File: src/rtl/uart_tx_cfg_pkg.sv
// Shared UART transmit types, line levels and helpers.
// Used by the transmitter top and its baud counter.
package uart_tx_cfg_pkg;

  localparam logic UART_START_BIT = 1'b0;
  localparam logic UART_STOP_BIT  = 1'b1;
  localparam int   UART_MIN_DATA_BITS = 5;

  typedef enum logic [1:0] {
    NONE = 2'b00,
    EVEN = 2'b01,
    ODD  = 2'b10,
    RSVD = 2'b11
  } uart_parity_e;

  typedef enum logic [2:0] {
    IDLE,
    START,
    DATA,
    PARITY,
    STOP
  } uart_tx_state_e;

  // Clamp requested data bits into MIN..max_bits.
  function automatic logic [3:0] clamp_bits(
    input logic [3:0] req,
    input logic [3:0] max_bits
  );
    if (req < 4'(UART_MIN_DATA_BITS))
      return 4'(UART_MIN_DATA_BITS);
    else if (req > max_bits)
      return max_bits;
    return req;
  endfunction

endpackage

File: src/rtl/uart_tx_cfg_baud.sv
// Bit-period counter: counts the divisor down to zero.
// Ports: i_load reloads from i_div, i_en counts, o_bit_end ticks.
module uart_baud_cnt #(
  parameter int DIV_WIDTH = 16
) (
  input  logic                 clk,
  input  logic                 rst,
  input  logic                 i_load,
  input  logic                 i_en,
  input  logic [DIV_WIDTH-1:0] i_div,
  output logic                 o_bit_end
);

  logic [DIV_WIDTH-1:0] r_cnt;
  logic [DIV_WIDTH-1:0] r_div;

  // Divisor is captured on load so later i_div changes
  // do not disturb the frame in flight.
  always_ff @(posedge clk) begin
    if (rst) begin
      r_cnt <= '0;
      r_div <= '0;
    end else if (i_load) begin
      r_cnt <= i_div;
      r_div <= i_div;
    end else if (i_en) begin
      if (r_cnt == '0)
        r_cnt <= r_div;
      else
        r_cnt <= r_cnt - 1'b1;
    end
  end

  assign o_bit_end = i_en & (r_cnt == '0);

endmodule

File: src/rtl/uart_tx_cfg.sv
// Run-time configurable UART transmitter (5..9N/E/O 1/2).
// Ports: cfg_* frame setup, s_* word handshake, tx/busy/frame_done.
module uart_tx_cfg
  import uart_tx_cfg_pkg::*;
#(
  parameter int DATA_WIDTH_MAX = 9,
  parameter int DIV_WIDTH      = 16
) (
  input  logic                      clk,
  input  logic                      rst,
  input  logic [DIV_WIDTH-1:0]      cfg_div,
  input  logic [3:0]                cfg_data_bits,
  input  logic [1:0]                cfg_parity,
  input  logic                      cfg_stop2,
  input  logic [DATA_WIDTH_MAX-1:0] s_data,
  input  logic                      s_valid,
  output logic                      s_ready,
  output logic                      tx,
  output logic                      busy,
  output logic                      frame_done
);

  uart_tx_state_e            r_state;
  logic                      r_tx;
  logic [DATA_WIDTH_MAX-1:0] r_shift;
  logic [3:0]                r_nbits;
  logic [3:0]                r_bit_cnt;
  logic                      r_par_en;
  logic                      r_par_bit;
  logic                      r_stop2;
  logic                      r_stop_cnt;

  logic                      w_bit_end;
  logic                      w_accept;
  logic                      w_busy;
  logic                      w_last_stop;
  logic                      w_frame_done;
  logic [3:0]                w_nbits;
  logic [DATA_WIDTH_MAX-1:0] w_mask;
  logic [DATA_WIDTH_MAX-1:0] w_data;
  uart_parity_e              w_par;

  assign w_par   = uart_parity_e'(cfg_parity);
  assign w_nbits = clamp_bits(cfg_data_bits,
                              4'(DATA_WIDTH_MAX));

  always_comb begin
    w_mask = '0;
    for (int i = 0; i < DATA_WIDTH_MAX; i++)
      w_mask[i] = (4'(i) < w_nbits);
  end

  assign w_data = s_data & w_mask;

  assign w_busy      = (r_state != IDLE);
  assign w_last_stop = (r_state == STOP) &
                       (~r_stop2 | r_stop_cnt);
  // Frame ends on the last stop tick; the transmitter is
  // ready in that same cycle so frames can abut.
  assign w_frame_done = w_last_stop & w_bit_end & ~rst;

  assign s_ready = ((r_state == IDLE) | w_frame_done)
                   & ~rst;
  assign w_accept = s_valid & s_ready;

  uart_baud_cnt #(
    .DIV_WIDTH (DIV_WIDTH)
  ) u_baud (
    .clk       (clk),
    .rst       (rst),
    .i_load    (w_accept),
    .i_en      (w_busy),
    .i_div     (cfg_div),
    .o_bit_end (w_bit_end)
  );

  always_ff @(posedge clk) begin
    if (rst) begin
      r_state    <= IDLE;
      r_tx       <= UART_STOP_BIT;
      r_shift    <= '0;
      r_nbits    <= 4'(UART_MIN_DATA_BITS);
      r_bit_cnt  <= '0;
      r_par_en   <= 1'b0;
      r_par_bit  <= 1'b0;
      r_stop2    <= 1'b0;
      r_stop_cnt <= 1'b0;
    end else if (w_accept) begin
      r_state    <= START;
      r_tx       <= UART_START_BIT;
      r_shift    <= w_data;
      r_nbits    <= w_nbits;
      r_bit_cnt  <= '0;
      r_par_en   <= (w_par == EVEN) | (w_par == ODD);
      r_par_bit  <= (^w_data) ^ (w_par == ODD);
      r_stop2    <= cfg_stop2;
      r_stop_cnt <= 1'b0;
    end else if (w_bit_end) begin
      case (r_state)
        START: begin
          r_state   <= DATA;
          r_tx      <= r_shift[0];
          r_shift   <= r_shift >> 1;
          r_bit_cnt <= '0;
        end
        DATA: begin
          if (r_bit_cnt == r_nbits - 4'd1) begin
            if (r_par_en) begin
              r_state <= PARITY;
              r_tx    <= r_par_bit;
            end else begin
              r_state <= STOP;
              r_tx    <= UART_STOP_BIT;
            end
          end else begin
            r_bit_cnt <= r_bit_cnt + 4'd1;
            r_tx      <= r_shift[0];
            r_shift   <= r_shift >> 1;
          end
        end
        PARITY: begin
          r_state <= STOP;
          r_tx    <= UART_STOP_BIT;
        end
        STOP: begin
          if (!w_last_stop)
            r_stop_cnt <= 1'b1;
          else
            r_state <= IDLE;
        end
        default: begin
          r_state <= IDLE;
          r_tx    <= UART_STOP_BIT;
        end
      endcase
    end
  end

  assign tx         = r_tx;
  assign busy       = w_busy;
  assign frame_done = w_frame_done;

endmodule

File: config.mk
export PLATFORM = asap7
export DESIGN_NAME = uart_tx_cfg
export DESIGN_NICKNAME = d
export VERILOG_FILES = /design/src/rtl/uart_tx_cfg_pkg.sv /design/src/rtl/uart_tx_cfg_baud.sv /design/src/rtl/uart_tx_cfg.sv
export SDC_FILE = /design/constraint.sdc
export NUM_CORES = 1
export LEC_CHECK = 0
export BUFFER_PORTS_ARGS = -buffer_cell BUFx2_ASAP7_75t_R
export CELL_PAD_IN_SITES_DETAIL_PLACEMENT = 1
export CELL_PAD_IN_SITES_GLOBAL_PLACEMENT = 2
export CORE_ASPECT_RATIO = 1.4
export CORE_MARGIN = 1.5
export CORE_UTILIZATION = 39
export CORNER = WC
export DETAILED_ROUTE_END_ITERATION = 10
export HOLD_SLACK_MARGIN = 8.0
export MAX_ROUTING_LAYER = M5
export PLACE_DENSITY_LB_ADDON = 0.1
export RECOVER_POWER = 50
export SYNTH_ARGS = -nofsm -noshare
export SYNTH_HDL_FRONTEND = slang
export SYNTH_SLANG_ARGS = --single-unit
File: constraint.sdc
# times in ps, capacitances in fF
create_clock -name clk -period 630 [get_ports clk]
set_input_delay 63 -clock clk [delete_from_list [all_inputs] [get_ports clk]]
set_output_delay 63 -clock clk [all_outputs]
set_load 2 [all_outputs]
# Yosys cells after proc, flatten, opt, wreduce, memory -nomap -nowiden
# Cells that the tools add are included.
[totals]
ff_bits = 57
output_inout_bits = 4
wordCells = 94
[classes]
addsub = 3
magnitude_cmp = 11
eq_ne = 14
muxes = 25
n_bitwise = 14
n_reduce_logical = 15
[op_table]
columns = ["op", "n"]
rows = [
  ["16-bit 2-to-1 mux", 3],
  ["9-bit 2-to-1 mux", 3],
  ["9-bit case mux with 2 select lines", 1],
  ["16-bit logical NOT", 1],
  ["3-bit by 4-bit < comparator with 1-bit output (first input constant)", 4],
  ["4-bit 2-to-1 mux", 4],
  ["16-bit by 1-bit subtractor with 16-bit output (second input constant)", 1],
  ["3-bit AND reduction", 5],
  ["3-bit case mux with 4 select lines", 1],
  ["9-bit AND", 1],
  ["3-bit 2-to-1 mux", 3],
  ["3-bit by 2-bit inequality test with 1-bit output (second input constant)", 3],
  ["9-bit XOR reduction", 1],
  ["1-bit by 4-bit < comparator with 1-bit output (first input constant)", 2],
  ["2-bit by 4-bit < comparator with 1-bit output (first input constant)", 2],
  ["1-bit 2-to-1 mux", 8],
  ["4-bit case mux with 2 select lines", 1],
  ["1-bit AND", 6],
  ["3-bit by 2-bit == test with 1-bit output (second input constant)", 2],
  ["2-bit inequality test (second input constant)", 3],
  ["2-bit nonzero test", 3],
  ["3-bit nonzero test", 2],
  ["4-bit by 1-bit adder with 4-bit output (second input constant)", 1],
  ["4-bit == test", 1],
  ["other kinds (16)", 20],
]

# Depth between registers and ports, before layout
# Gate-level depths: netlist of the first run.
[depth]
depth_word = 10
mapped_depth = 11
mapped_depth_nobuf = 6

# Cells and area by module
# From an unflattened synthesis of the first run, not the netlist that was laid out.
[hier_totals]
hier_cells = 420
area_unflattened_um2 = 53.363
[by_module_without_submodules]
columns = ["mod", "n_inst", "cells_per_inst", "area_per_inst_um2", "seq_area_each_um2"]
rows = [
  ["uart_baud_cnt", 1, 216, 28.212, 9.331],
  ["uart_tx_cfg", 1, 204, 25.150, 7.290],
]

# Least setup slack after synthesis of the first run
# No wires, ideal clock.
[synth_timing]
path_type = "register to register"
startpoint = "reg u_baud.r_cnt[3]"
endpoint = "reg u_baud.r_cnt[2]"
setup_ps = 29.9
t_arrival_ps = 476.3
slack_ps = 123.8
path_stages_with_launch = 11
period_less_slack_ps = 506.2
cell_sequence = "DFFHQNx1 AND5x2 AND3x1 BUFx6f AND4x1 BUFx6f OA21x2 BUFx6f BUFx3 NAND2x1 AOI21x1"
[synth_via]
elab_chain_cells = 8
[synth_lines]
columns = ["item", "line", "source"]
rows = [
  ["start: declaration", "uart_tx_cfg_baud.sv:14", "logic [DIV_WIDTH-1:0] r_cnt;"],
  ["start signal: assignment", "uart_tx_cfg_baud.sv:24", "r_cnt <= i_div;"],
  ["start signal: assignment", "uart_tx_cfg_baud.sv:28", "r_cnt <= r_div;"],
  ["start signal: assignment", "uart_tx_cfg_baud.sv:30", "r_cnt <= r_cnt - 1'b1;"],
  ["16-bit logical NOT *", "uart_tx_cfg_baud.sv:34", "assign o_bit_end = i_en & (r_cnt == '0);"],
  ["1-bit AND *", "uart_tx_cfg_baud.sv:34", ""],
  ["1-bit AND * (2 in series)", "uart_tx_cfg.sv:60", "assign w_frame_done = w_last_stop & w_bit_end & ~rst;"],
  ["via frame_done", "uart_tx_cfg.sv:20", "output logic frame_done"],
  ["1-bit bitwise OR *", "uart_tx_cfg.sv:62", "assign s_ready = ((r_state == IDLE) | w_frame_done)"],
  ["1-bit AND *", "uart_tx_cfg.sv:63", "& ~rst;"],
  ["1-bit AND *", "uart_tx_cfg.sv:64", "assign w_accept = s_valid & s_ready;"],
  ["16-bit 2-to-1 mux / 2-bit nonzero test (equally long branches)", "-", ""],
]
# Mark *: on every way through the listed nets, which the timed path passes. The rest lies on a longest branch. The select of a mux whose other input is x is not followed.
# A chain may end at the register's enable or synchronous reset.

# Final worst setup path of the first run
[layout_timing]
startpoint = "reg u_baud.r_cnt[0]"
endpoint = "reg u_baud.r_cnt[14]"
[layout_via]
elab_chain_cells = 8
[layout_lines]
columns = ["item"]
rows = [
  ["parallel branches: the longest is 8 deep, another holds 16-bit by 1-bit subtractor with 16-bit output"],
]
# Several ways; the timed one is not identified. The select of a mux whose other input is x is not followed.

==> impl_metrics.py, run 1 <==
metrics = {
    "synth": {
        "syn_area_per_cell_um2": 0.127,
        "syn_nets": 437,
        "synth_top_area_cell": "DFFHQNx1",
        "synth_cell_types": 35,
        "async_flop_share_pct": 0,
        "ys.flop_type": "DFFHQNx1",
        "synth_commonest_cells": "DFFHQNx1 (57), INVx1 (39), BUFx2 (33), AND3x1 (29), NAND2x1 (23)",
        "synth_seq_area_share_pct": 32.5,
        "yosys_warnings": 1,
        "netlist_area_um2": 51.2,
        "synth_seq_cells": 57,
        "yosys.area.top_type_share_pct": 32.5,
        "synth_most_common_cell": "DFFHQNx1",
        "synthCells": 402,
        "netlist_top_cells_area": "DFFHQNx1 (32%), AND3x1 (5.0%), BUFx2 (4.7%), XNOR2x2 (4.1%), NAND2x1 (3.9%)",
    },
    "routing": {
        "wl_per_cell_um": 2.31,
        "wl_m3_um": 677,
        "via_count": 3762,
        "drtIter0Drc": 92,
        "first_pass_iters": 4,
        "m4WireLength_um": 49,
        "routed_via_density": 7.03,
        "drt.antenna.violating_nets": 0,
        "drt-total-wl_um": 1230,
        "drt-m2-wl_um": 465,
        "drc": 0,
    },
    "timing": {
        "max-slew-margin-rel_pct": 47.6,
        "fin_skew_ps": 5.88,
        "fin_tns_setup_ps": 0,
        "hold_viol_final": 0,
        "tightest_slew_ps": 168,
        "rsz0062_at_grt": "no",
        "whs_ps": 11.8,
        "min_period_ps": 592,
        "finalSetupViolCount": 0,
        "final-max-slew-violation-count": 0,
        "period_share_pct": 94.0,
        "fmax_mhz": 1690,
    },
    "critical_path": {
        "worstRegToRegCells": 7,
        "cpPeakStageDelay_ps": 118,
        "critPathCaptureType": "flip-flop",
        "crit_family": "simple AND/OR/NAND/NOR gates",
        "cp_slowest_cell": "DFFHQNx1",
        "required_ps": 701,
        "ff2ff_setup_slack_ps": 38,
        "crit_cells": 7,
        "crit_fanout": 17,
        "cp_num_buf_inv": 1,
        "path_common_cell": "OA21x2",
        "crit_arrival_ps": 663,
        "criticalPathCategory": "reg2reg",
        "crit_path_start_kind": "flip-flop",
        "crit_chain": "AND5x2 > AND3x1 > AND4x1 > OA21x2 > BUFx2 > AND2x2 > OA21x2",
    },
    "floorplan": {
        "die_h_um": 16.6,
        "rows": 49,
        "die_area_um2": 210,
        "core_area_um2": 128,
        "die_w_um": 12.7,
        "start_util_pct": 40.0,
        "ios": 39,
    },
    "global_route": {
        "track_usage_pct": 9.40,
        "gr-total-overflow": 0,
        "grt_pass1_vias": 3710,
        "grt_start_max_net_pins": 28,
        "grt_first_pass_wirelength_um": 1940,
    },
    "worst_hold_path": {
        "min_path_cells": 3,
        "worstHoldPathType": "in2reg",
    },
    "clock_network": {
        "clk_latency_ps": 91,
        "cts_tree": "done",
        "cts-htree-levels": 3,
        "cts_root_buffer": "BUFx4",
        "cts_buffers": 9,
        "clock_path_buffers": 2,
        "path_clk_slew_ps": 33,
        "postCtsSetupRepairBufs": 0,
        "clock_sinks": 57,
    },
    "place": {
        "placed_cells": 509,
        "port_buffers": 38,
        "dp_hpwl_um": 903,
        "place_congestion": 0.582,
    },
    "power_and_ir_drop": {
        "p_per_area_nw_per_um2": 4610,
        "ir_drop_v": 0.00135,
        "leakagePower_nw": 638,
    },
    "layout": {
        "antenna_cells": 0,
        "synthToLayoutAreaGrowth_pct": 11.1,
        "drive_gt1_share_pct": 34.6,
        "final_net_count": 467,
        "fin_cells": 535,
    },
    "job": {
        "drv_cap": 0,
    },
    "run_status": {
        "status": "finished, final reports clean",
    },
}
[worst register-to-register path, stage by stage, from the launching register on]
cell and delay, ps:
DFFHQNx1 118, AND5x2 80, AND3x1 52, AND4x1 66, OA21x2 91, BUFx2 84
AND2x2 50, OA21x2 32
[layout make-up]
type / count / area, um^2
fill: 805 / 71.0
multi-input combinational: 264 / 29.3
sequential: 57 / 16.6
timing repair buffer: 61 / 4.45
tap: 98 / 2.86
clock buffer: 13 / 1.75
inverter: 39 / 1.71
clock inverter: 3 / 0.219
[worst paths after layout]
check / to / start
max reg2reg: u_baud.r_cnt[14] / u_baud.r_cnt[0]
max: u_baud.r_cnt[14] / u_baud.r_cnt[0]
min: u_baud.r_div[1] / cfg_div[1]
min reg2reg: u_baud.r_div[6] / u_baud.r_div[6]
[sequential cells by signal (all words and copies together), names as in the netlist]
signal and flops:
r_bit_cnt 4, r_nbits 4, r_par_bit 1, r_par_en 1, r_shift 9, r_state 3, r_stop2 1, r_stop_cnt 1
tx 1, u_baud.r_cnt 16, u_baud.r_div 16
[metrics by stage]
step           utilization (%)  power (W)  cell area, um^2  setup slack (ps)
6_report                  44.5   0.000262             56.9              37.6
2_1_floorplan                -   0.000179             51.2               124
4_1_cts                   44.6   0.000263             57.0              36.4
3_3_place_gp              42.5   0.000188             54.4              90.0
3_5_place_dp              42.5   0.000188             54.4              77.5
5_1_grt                   44.5   0.000271             56.9              15.8
[metal layers]
metal  part of all wire, %  global-route usage (%)  vias to the layer above
M7                       0                       -                        -
M4                     4.0                    1.74                       40
M5                     3.3                    2.47                        0
M2                      38                    14.5                     2112
M1                       -                       -                     1494
M6                       0                       -                        0
M3                      55                    16.0                      116
[kinds of logic (layout without fill, tap and decap cells)]
| group | count (synthesis) | count (layout) | synth area share (%) |
|---|---|---|---|
| DFF | 57 | 57 | 32.5 |
| and+or+nand+nor | 131 | 131 | 23.9 |
| buffers and inverters | 81 | 116 | 10.2 |
| AOI/OAI and AO/OA | 117 | 117 | 28.5 |
| xor gates and xnor gates | 16 | 16 | 5.01 |
[placed cells by master, fill, tap and decap left out, types with 2 or more instances in the layout]
cell and n:
BUFx2 62, DFFHQNx1 57, INVx1 39, AND3x1 29, NAND2x1 24, OR3x1 22
AND2x2 17, OA21x2 17, OA211x2 17, AOI21x1 14, OAI21x1 14, AND4x1 13
NOR2x1 13, XNOR2x2 13, AO32x1 13, AO221x1 13, AO21x1 11, BUFx4 9
AOI211x1 8, OR2x2 3, XOR2x2 3, OR4x1 3, OAI22x1 3, INVx3 3
NAND3x1 2, OR5x1 2, AO31x2 2, AOI221x1 2, AND5x1 2
[repair_timing]
item	CTS	global route
hold buffers	9	1
endpoints found under the hold margin	10	1
resized for setup	0	0
[power by group]
part | leakage (nW) | switching (W) | total (W) | internal (W)
clock | 35.0 | 0.0000343 | 0.0000770 | 0.0000426
sequential | 156 | 0.00000873 | 0.000106 | 0.0000968
combinational | 447 | 0.0000398 | 0.0000795 | 0.0000392
(Power assumes the default switching activity.)
==> inputs of run 2 (changes only) <==
CAP_MARGIN = 20   (was not set)
CTS_BUF_LIST = BUFx16f_ASAP7_75t_R   (was not set)
SETUP_SLACK_MARGIN = 2.0   (was not set)
==> impl_metrics.py, run 2 (synthesized netlist as in run 1, its figures left out) <==
metrics = {
    "run_status": {
        "status": "finished, final reports clean",
    },
    "critical_path": {
        "crit_chain": "AND5x2 > AND3x1 > AND4x1 > OAI21x1 > BUFx2 > OA211x2 > AO221x1",
        "crit_arrival_ps": 631,
        "ff2ff_setup_slack_ps": 55,
        "crit_path_start": "u_baud.r_cnt[0]",
        "r2r_start": "u_baud.r_cnt[0]",
        "reg2reg_to": "r_shift[2]",
        "cp_slowest_cell": "DFFHQNx1",
        "crit_fanout": 27,
        "worstRegToRegCells": 7,
        "crit_path_start_kind": "flip-flop",
        "required_ps": 686,
        "critPathCapture": "r_shift[2]",
        "cpPeakStageDelay_ps": 112,
        "critPathCaptureType": "flip-flop",
        "criticalPathCategory": "reg2reg",
    },
    "timing": {
        "min_period_ps": 575,
        "fin_tns_setup_ps": 0,
        "setup_slack_ps": 55.1,
        "fin_skew_ps": 4.89,
        "hold_viol_final": 0,
        "tightest_slew_ps": 164,
        "max-slew-margin-rel_pct": 48.7,
        "fmax_mhz": 1740,
        "finalSetupViolCount": 0,
        "period_share_pct": 91.3,
        "final-max-slew-violation-count": 0,
        "rsz0062_at_grt": "no",
    },
    "clock_network": {
        "cts_tree": "done",
        "clock_sinks": 57,
        "cts_buffers": 9,
        "cts_root_buffer": "BUFx16f",
        "cts_hold_buf": 0,
        "postCtsSetupRepairBufs": 0,
        "cts-htree-levels": 3,
        "clk_latency_ps": 65,
        "clock_path_buffers": 2,
        "path_clk_slew_ps": 15,
        "post_cts_resized": 0,
    },
    "layout": {
        "final_net_count": 457,
        "finish.utilization_pct": 45.3,
        "fin_cells": 525,
        "top_regs": "u_baud.r_cnt (16), u_baud.r_div (16), r_shift (9)",
        "final_area_um2": 57.9,
        "drive_gt1_share_pct": 32.8,
        "antenna_cells": 0,
        "synthToLayoutAreaGrowth_pct": 13.0,
        "fillers": 789,
        "final_cell_mix": "DFFHQNx1 (57), BUFx2 (50), INVx1 (40)",
        "final_common_cell": "DFFHQNx1",
    },
    "job": {
        "drv_cap": 0,
    },
    "worst_hold_path": {
        "worstHoldPathType": "in2reg",
    },
    "floorplan": {
        "ios": 39,
        "rows": 49,
        "die_w_um": 12.7,
        "start_util_pct": 40.0,
        "die_area_um2": 210,
        "die_h_um": 16.6,
        "core_area_um2": 128,
    },
    "power_and_ir_drop": {
        "leakagePower_nw": 673,
        "p_per_area_nw_per_um2": 5460,
        "ir_drop_v": 0.00205,
    },
    "routing": {
        "via_count": 3752,
        "drc": 0,
        "first_pass_iters": 4,
        "drt-total-wl_um": 1240,
        "routed_via_density": 7.15,
        "drtIter0Drc": 75,
        "drt.antenna.violating_nets": 0,
        "wl_per_cell_um": 2.35,
    },
    "global_route": {
        "grt_start_max_net_pins": 28,
        "grt_first_pass_wirelength_um": 1920,
        "track_usage_pct": 9.31,
        "gr-total-overflow": 0,
        "grt_pass1_vias": 3656,
    },
    "place": {
        "placed_cells": 509,
        "dp_hpwl_um": 903,
        "port_buffers": 38,
        "place_ws_ps": 77.5,
        "place_congestion": 0.582,
        "place_area_um2": 54.4,
    },
}
==> run 2: critical path, delay by kind of cell (launching register included) <==
kind / cells / cell delay [ps]
flip-flops: 1 / 112
AND/OR/NAND/NOR: 3 / 198
buffers and inverters: 1 / 84
AO/OA/AOI/OAI: 3 / 165
==> run 2: where the power goes <==
group          internal (W)  switching, W
registers         0.0000981    0.00000878
logic             0.0000388     0.0000398
clock network     0.0000871     0.0000426
==> run 2: layer usage <==
layer	vias to the layer above	wire length (um)	track usage, %
M6	0	0	-
M7	-	0	-
M1	1474	-	-
M4	32	50	1.83
M3	106	678	15.9
M5	0	39	2.34
M2	2140	466	14.3
==> run 2: layout make-up <==
class	instances	area, um^2	area share [%]
Multi-Input combinational cell	264	29.3	50.6
Sequential cell	57	16.6	28.7
Timing Repair Buffer	51	3.79	6.55
Clock buffer	10	3.21	5.54
Tap cell	98	2.86	4.94
Inverter	39	1.71	2.95
Clock inverter	6	0.379	0.655
==> run 2: worst min-delay path by stage <==
stage,start,endpoint,cells after the start
5_1_grt,cfg_data_bits[3],r_nbits[2],2
4_1_cts,cfg_data_bits[3],r_nbits[2],2
3_5_place_dp,u_baud.r_div[6],u_baud.r_div[6],1
6_report,cfg_data_bits[3],r_nbits[2],2
3_3_place_gp,u_baud.r_div[6],u_baud.r_div[6],1
2_1_floorplan,cfg_data_bits[3],r_nbits[2],1
==> run 2: per-stage QoR <==
stage                     hold slack [ps]  total power, W
after CTS                            29.0        0.000317
after detailed placement             76.4        0.000188
after global placement               75.9        0.000188
final                                30.6        0.000316
after floorplan                      57.8        0.000179
after global routing                 30.2        0.000325
==> inputs of run 3 (changes only) <==
CORE_UTILIZATION = 33   (was 39)
==> impl_metrics.py, run 3 (synthesized netlist as in run 1, its figures left out) <==
metrics = {
    "routing": {
        "via_count": 3708,
        "drt-total-wl_um": 1290,
        "wl_m3_um": 696,
        "routed_via_density": 6.92,
        "wl_per_cell_um": 2.41,
        "first_pass_iters": 4,
        "m4WireLength_um": 49,
        "drc": 0,
        "drtIter0Drc": 120,
        "drt-m2-wl_um": 504,
        "drt.antenna.violating_nets": 0,
    },
    "layout": {
        "antenna_cells": 0,
        "synthToLayoutAreaGrowth_pct": 13.4,
        "drive_gt1_share_pct": 32.7,
        "final_net_count": 458,
        "final_common_cell": "DFFHQNx1",
        "top_regs": "u_baud.r_cnt (16), u_baud.r_div (16), r_shift (9)",
        "final_cell_mix": "DFFHQNx1 (57), BUFx2 (48), INVx1 (40)",
        "fin_cells": 536,
    },
    "timing": {
        "tightest_slew_ps": 164,
        "rsz0062_at_grt": "no",
        "finalSetupViolCount": 0,
        "min_period_ps": 570,
        "fin_tns_setup_ps": 0,
        "fmax_mhz": 1750,
        "hold_viol_final": 0,
        "max-slew-margin-rel_pct": 48.9,
        "final-max-slew-violation-count": 0,
        "setup_slack_ps": 59.9,
        "period_share_pct": 90.5,
        "fin_skew_ps": 5.22,
    },
    "floorplan": {
        "core_area_um2": 153,
        "rows": 54,
        "die_w_um": 13.5,
        "die_area_um2": 240,
        "die_h_um": 17.7,
        "start_util_pct": 33.5,
        "ios": 39,
    },
    "place": {
        "port_buffers": 38,
        "place_ws_ps": 81.6,
        "placed_cells": 520,
        "place_congestion": 0.547,
        "dp_hpwl_um": 956,
    },
    "power_and_ir_drop": {
        "p_per_area_nw_per_um2": 5440,
        "leakagePower_nw": 673,
        "ir_drop_v": 0.00235,
        "fin_total_pwr_w": 0.000316,
    },
    "critical_path": {
        "crit_arrival_ps": 626,
        "reg2reg_to": "r_shift[8]",
        "crit_path_start_kind": "flip-flop",
        "r2r_start": "u_baud.r_cnt[1]",
        "crit_path_start": "u_baud.r_cnt[1]",
        "required_ps": 686,
        "crit_fanout": 16,
        "critPathCapture": "r_shift[8]",
        "worstRegToRegCells": 6,
        "criticalPathCategory": "reg2reg",
        "critPathCaptureType": "flip-flop",
        "ff2ff_setup_slack_ps": 60,
    },
    "clock_network": {
        "cts_root_buffer": "BUFx16f",
        "clock_path_buffers": 2,
        "cts_hold_buf": 0,
        "cts-htree-levels": 3,
        "clock_sinks": 57,
        "cts_tree": "done",
        "postCtsSetupRepairBufs": 0,
        "path_clk_slew_ps": 14,
        "post_cts_resized": 0,
        "cts_buffers": 9,
        "clk_latency_ps": 66,
    },
    "job": {
        "drv_cap": 0,
    },
    "global_route": {
        "grt_start_max_net_pins": 29,
        "grt_first_pass_wirelength_um": 2010,
        "gr-total-overflow": 0,
        "track_usage_pct": 8.80,
        "grt_pass1_vias": 3788,
    },
    "run_status": {
        "status": "finished, final reports clean",
    },
    "worst_hold_path": {
        "worstHoldPathType": "in2reg",
    },
}
==> run 3: changes by cell type in the layout (fill, tap and decap cells not counted) <==
cell	before	now
INVx3	3	2
BUFx3	0	3
AND5x2	1	0
BUFx2	50	48
AND5x1	2	3
INVx2	2	3
==> run 3: routing by layer <==
layer | track usage (%) | up-vias | share of wire (%)
M7 | - | - | 0
M6 | - | 0 | 0
M3 | 14.8 | 107 | 54
M4 | 1.55 | 31 | 3.8
M2 | 13.8 | 2094 | 39
M5 | 2.46 | 0 | 3.2
M1 | - | 1476 | -
==> run 3: worst max-delay path: stages, from the launching register on <==
cell and delay [ps]:
DFFHQNx1 100, AND5x1 97, AND3x1 56, BUFx2 69, AND3x1 109, NAND2x1 63
AO32x1 64
==> run 3: area by class of cell <==
type	instances	area [um^2]
clock buffer	10	3.21
timing repair buffer	52	3.91
sequential	57	16.6
fill	911	94.7
inverter	39	1.71
multi-input combinational	264	29.1
clock inverter	6	0.365
tap	108	3.15
==> run 3: metrics by stage <==
stage          cell area, um^2  hold slack [ps]  util [%]
3_5_place_dp              54.8             76.1      35.9
5_1_grt                   58.1             33.0      38.0
6_report                  58.1             32.8      38.0
3_3_place_gp              54.8             75.8      35.9
4_1_cts                   58.4             30.9      38.2
2_1_floorplan             51.2             57.8         -
==> run 3: worst min-delay path by stage <==
stage / from / endpoint / slack (ps) / cells after the start
floorplan: cfg_data_bits[3] / r_nbits[2] / 58 / 1
global placement: u_baud.r_div[6] / u_baud.r_div[6] / 76 / 1
detailed placement: u_baud.r_div[4] / u_baud.r_div[4] / 76 / 1
CTS: cfg_data_bits[3] / r_nbits[2] / 31 / 2
global route: cfg_stop2 / r_stop2 / 33 / 2
finish: cfg_data_bits[3] / r_nbits[2] / 33 / 2
==> run 3: where the power goes <==
part | switching, W | internal (W) | leakage (nW)
Sequential | 0.00000846 | 0.0000981 | 156
Clock | 0.0000423 | 0.0000869 | 75.3
Combinational | 0.0000406 | 0.0000391 | 442
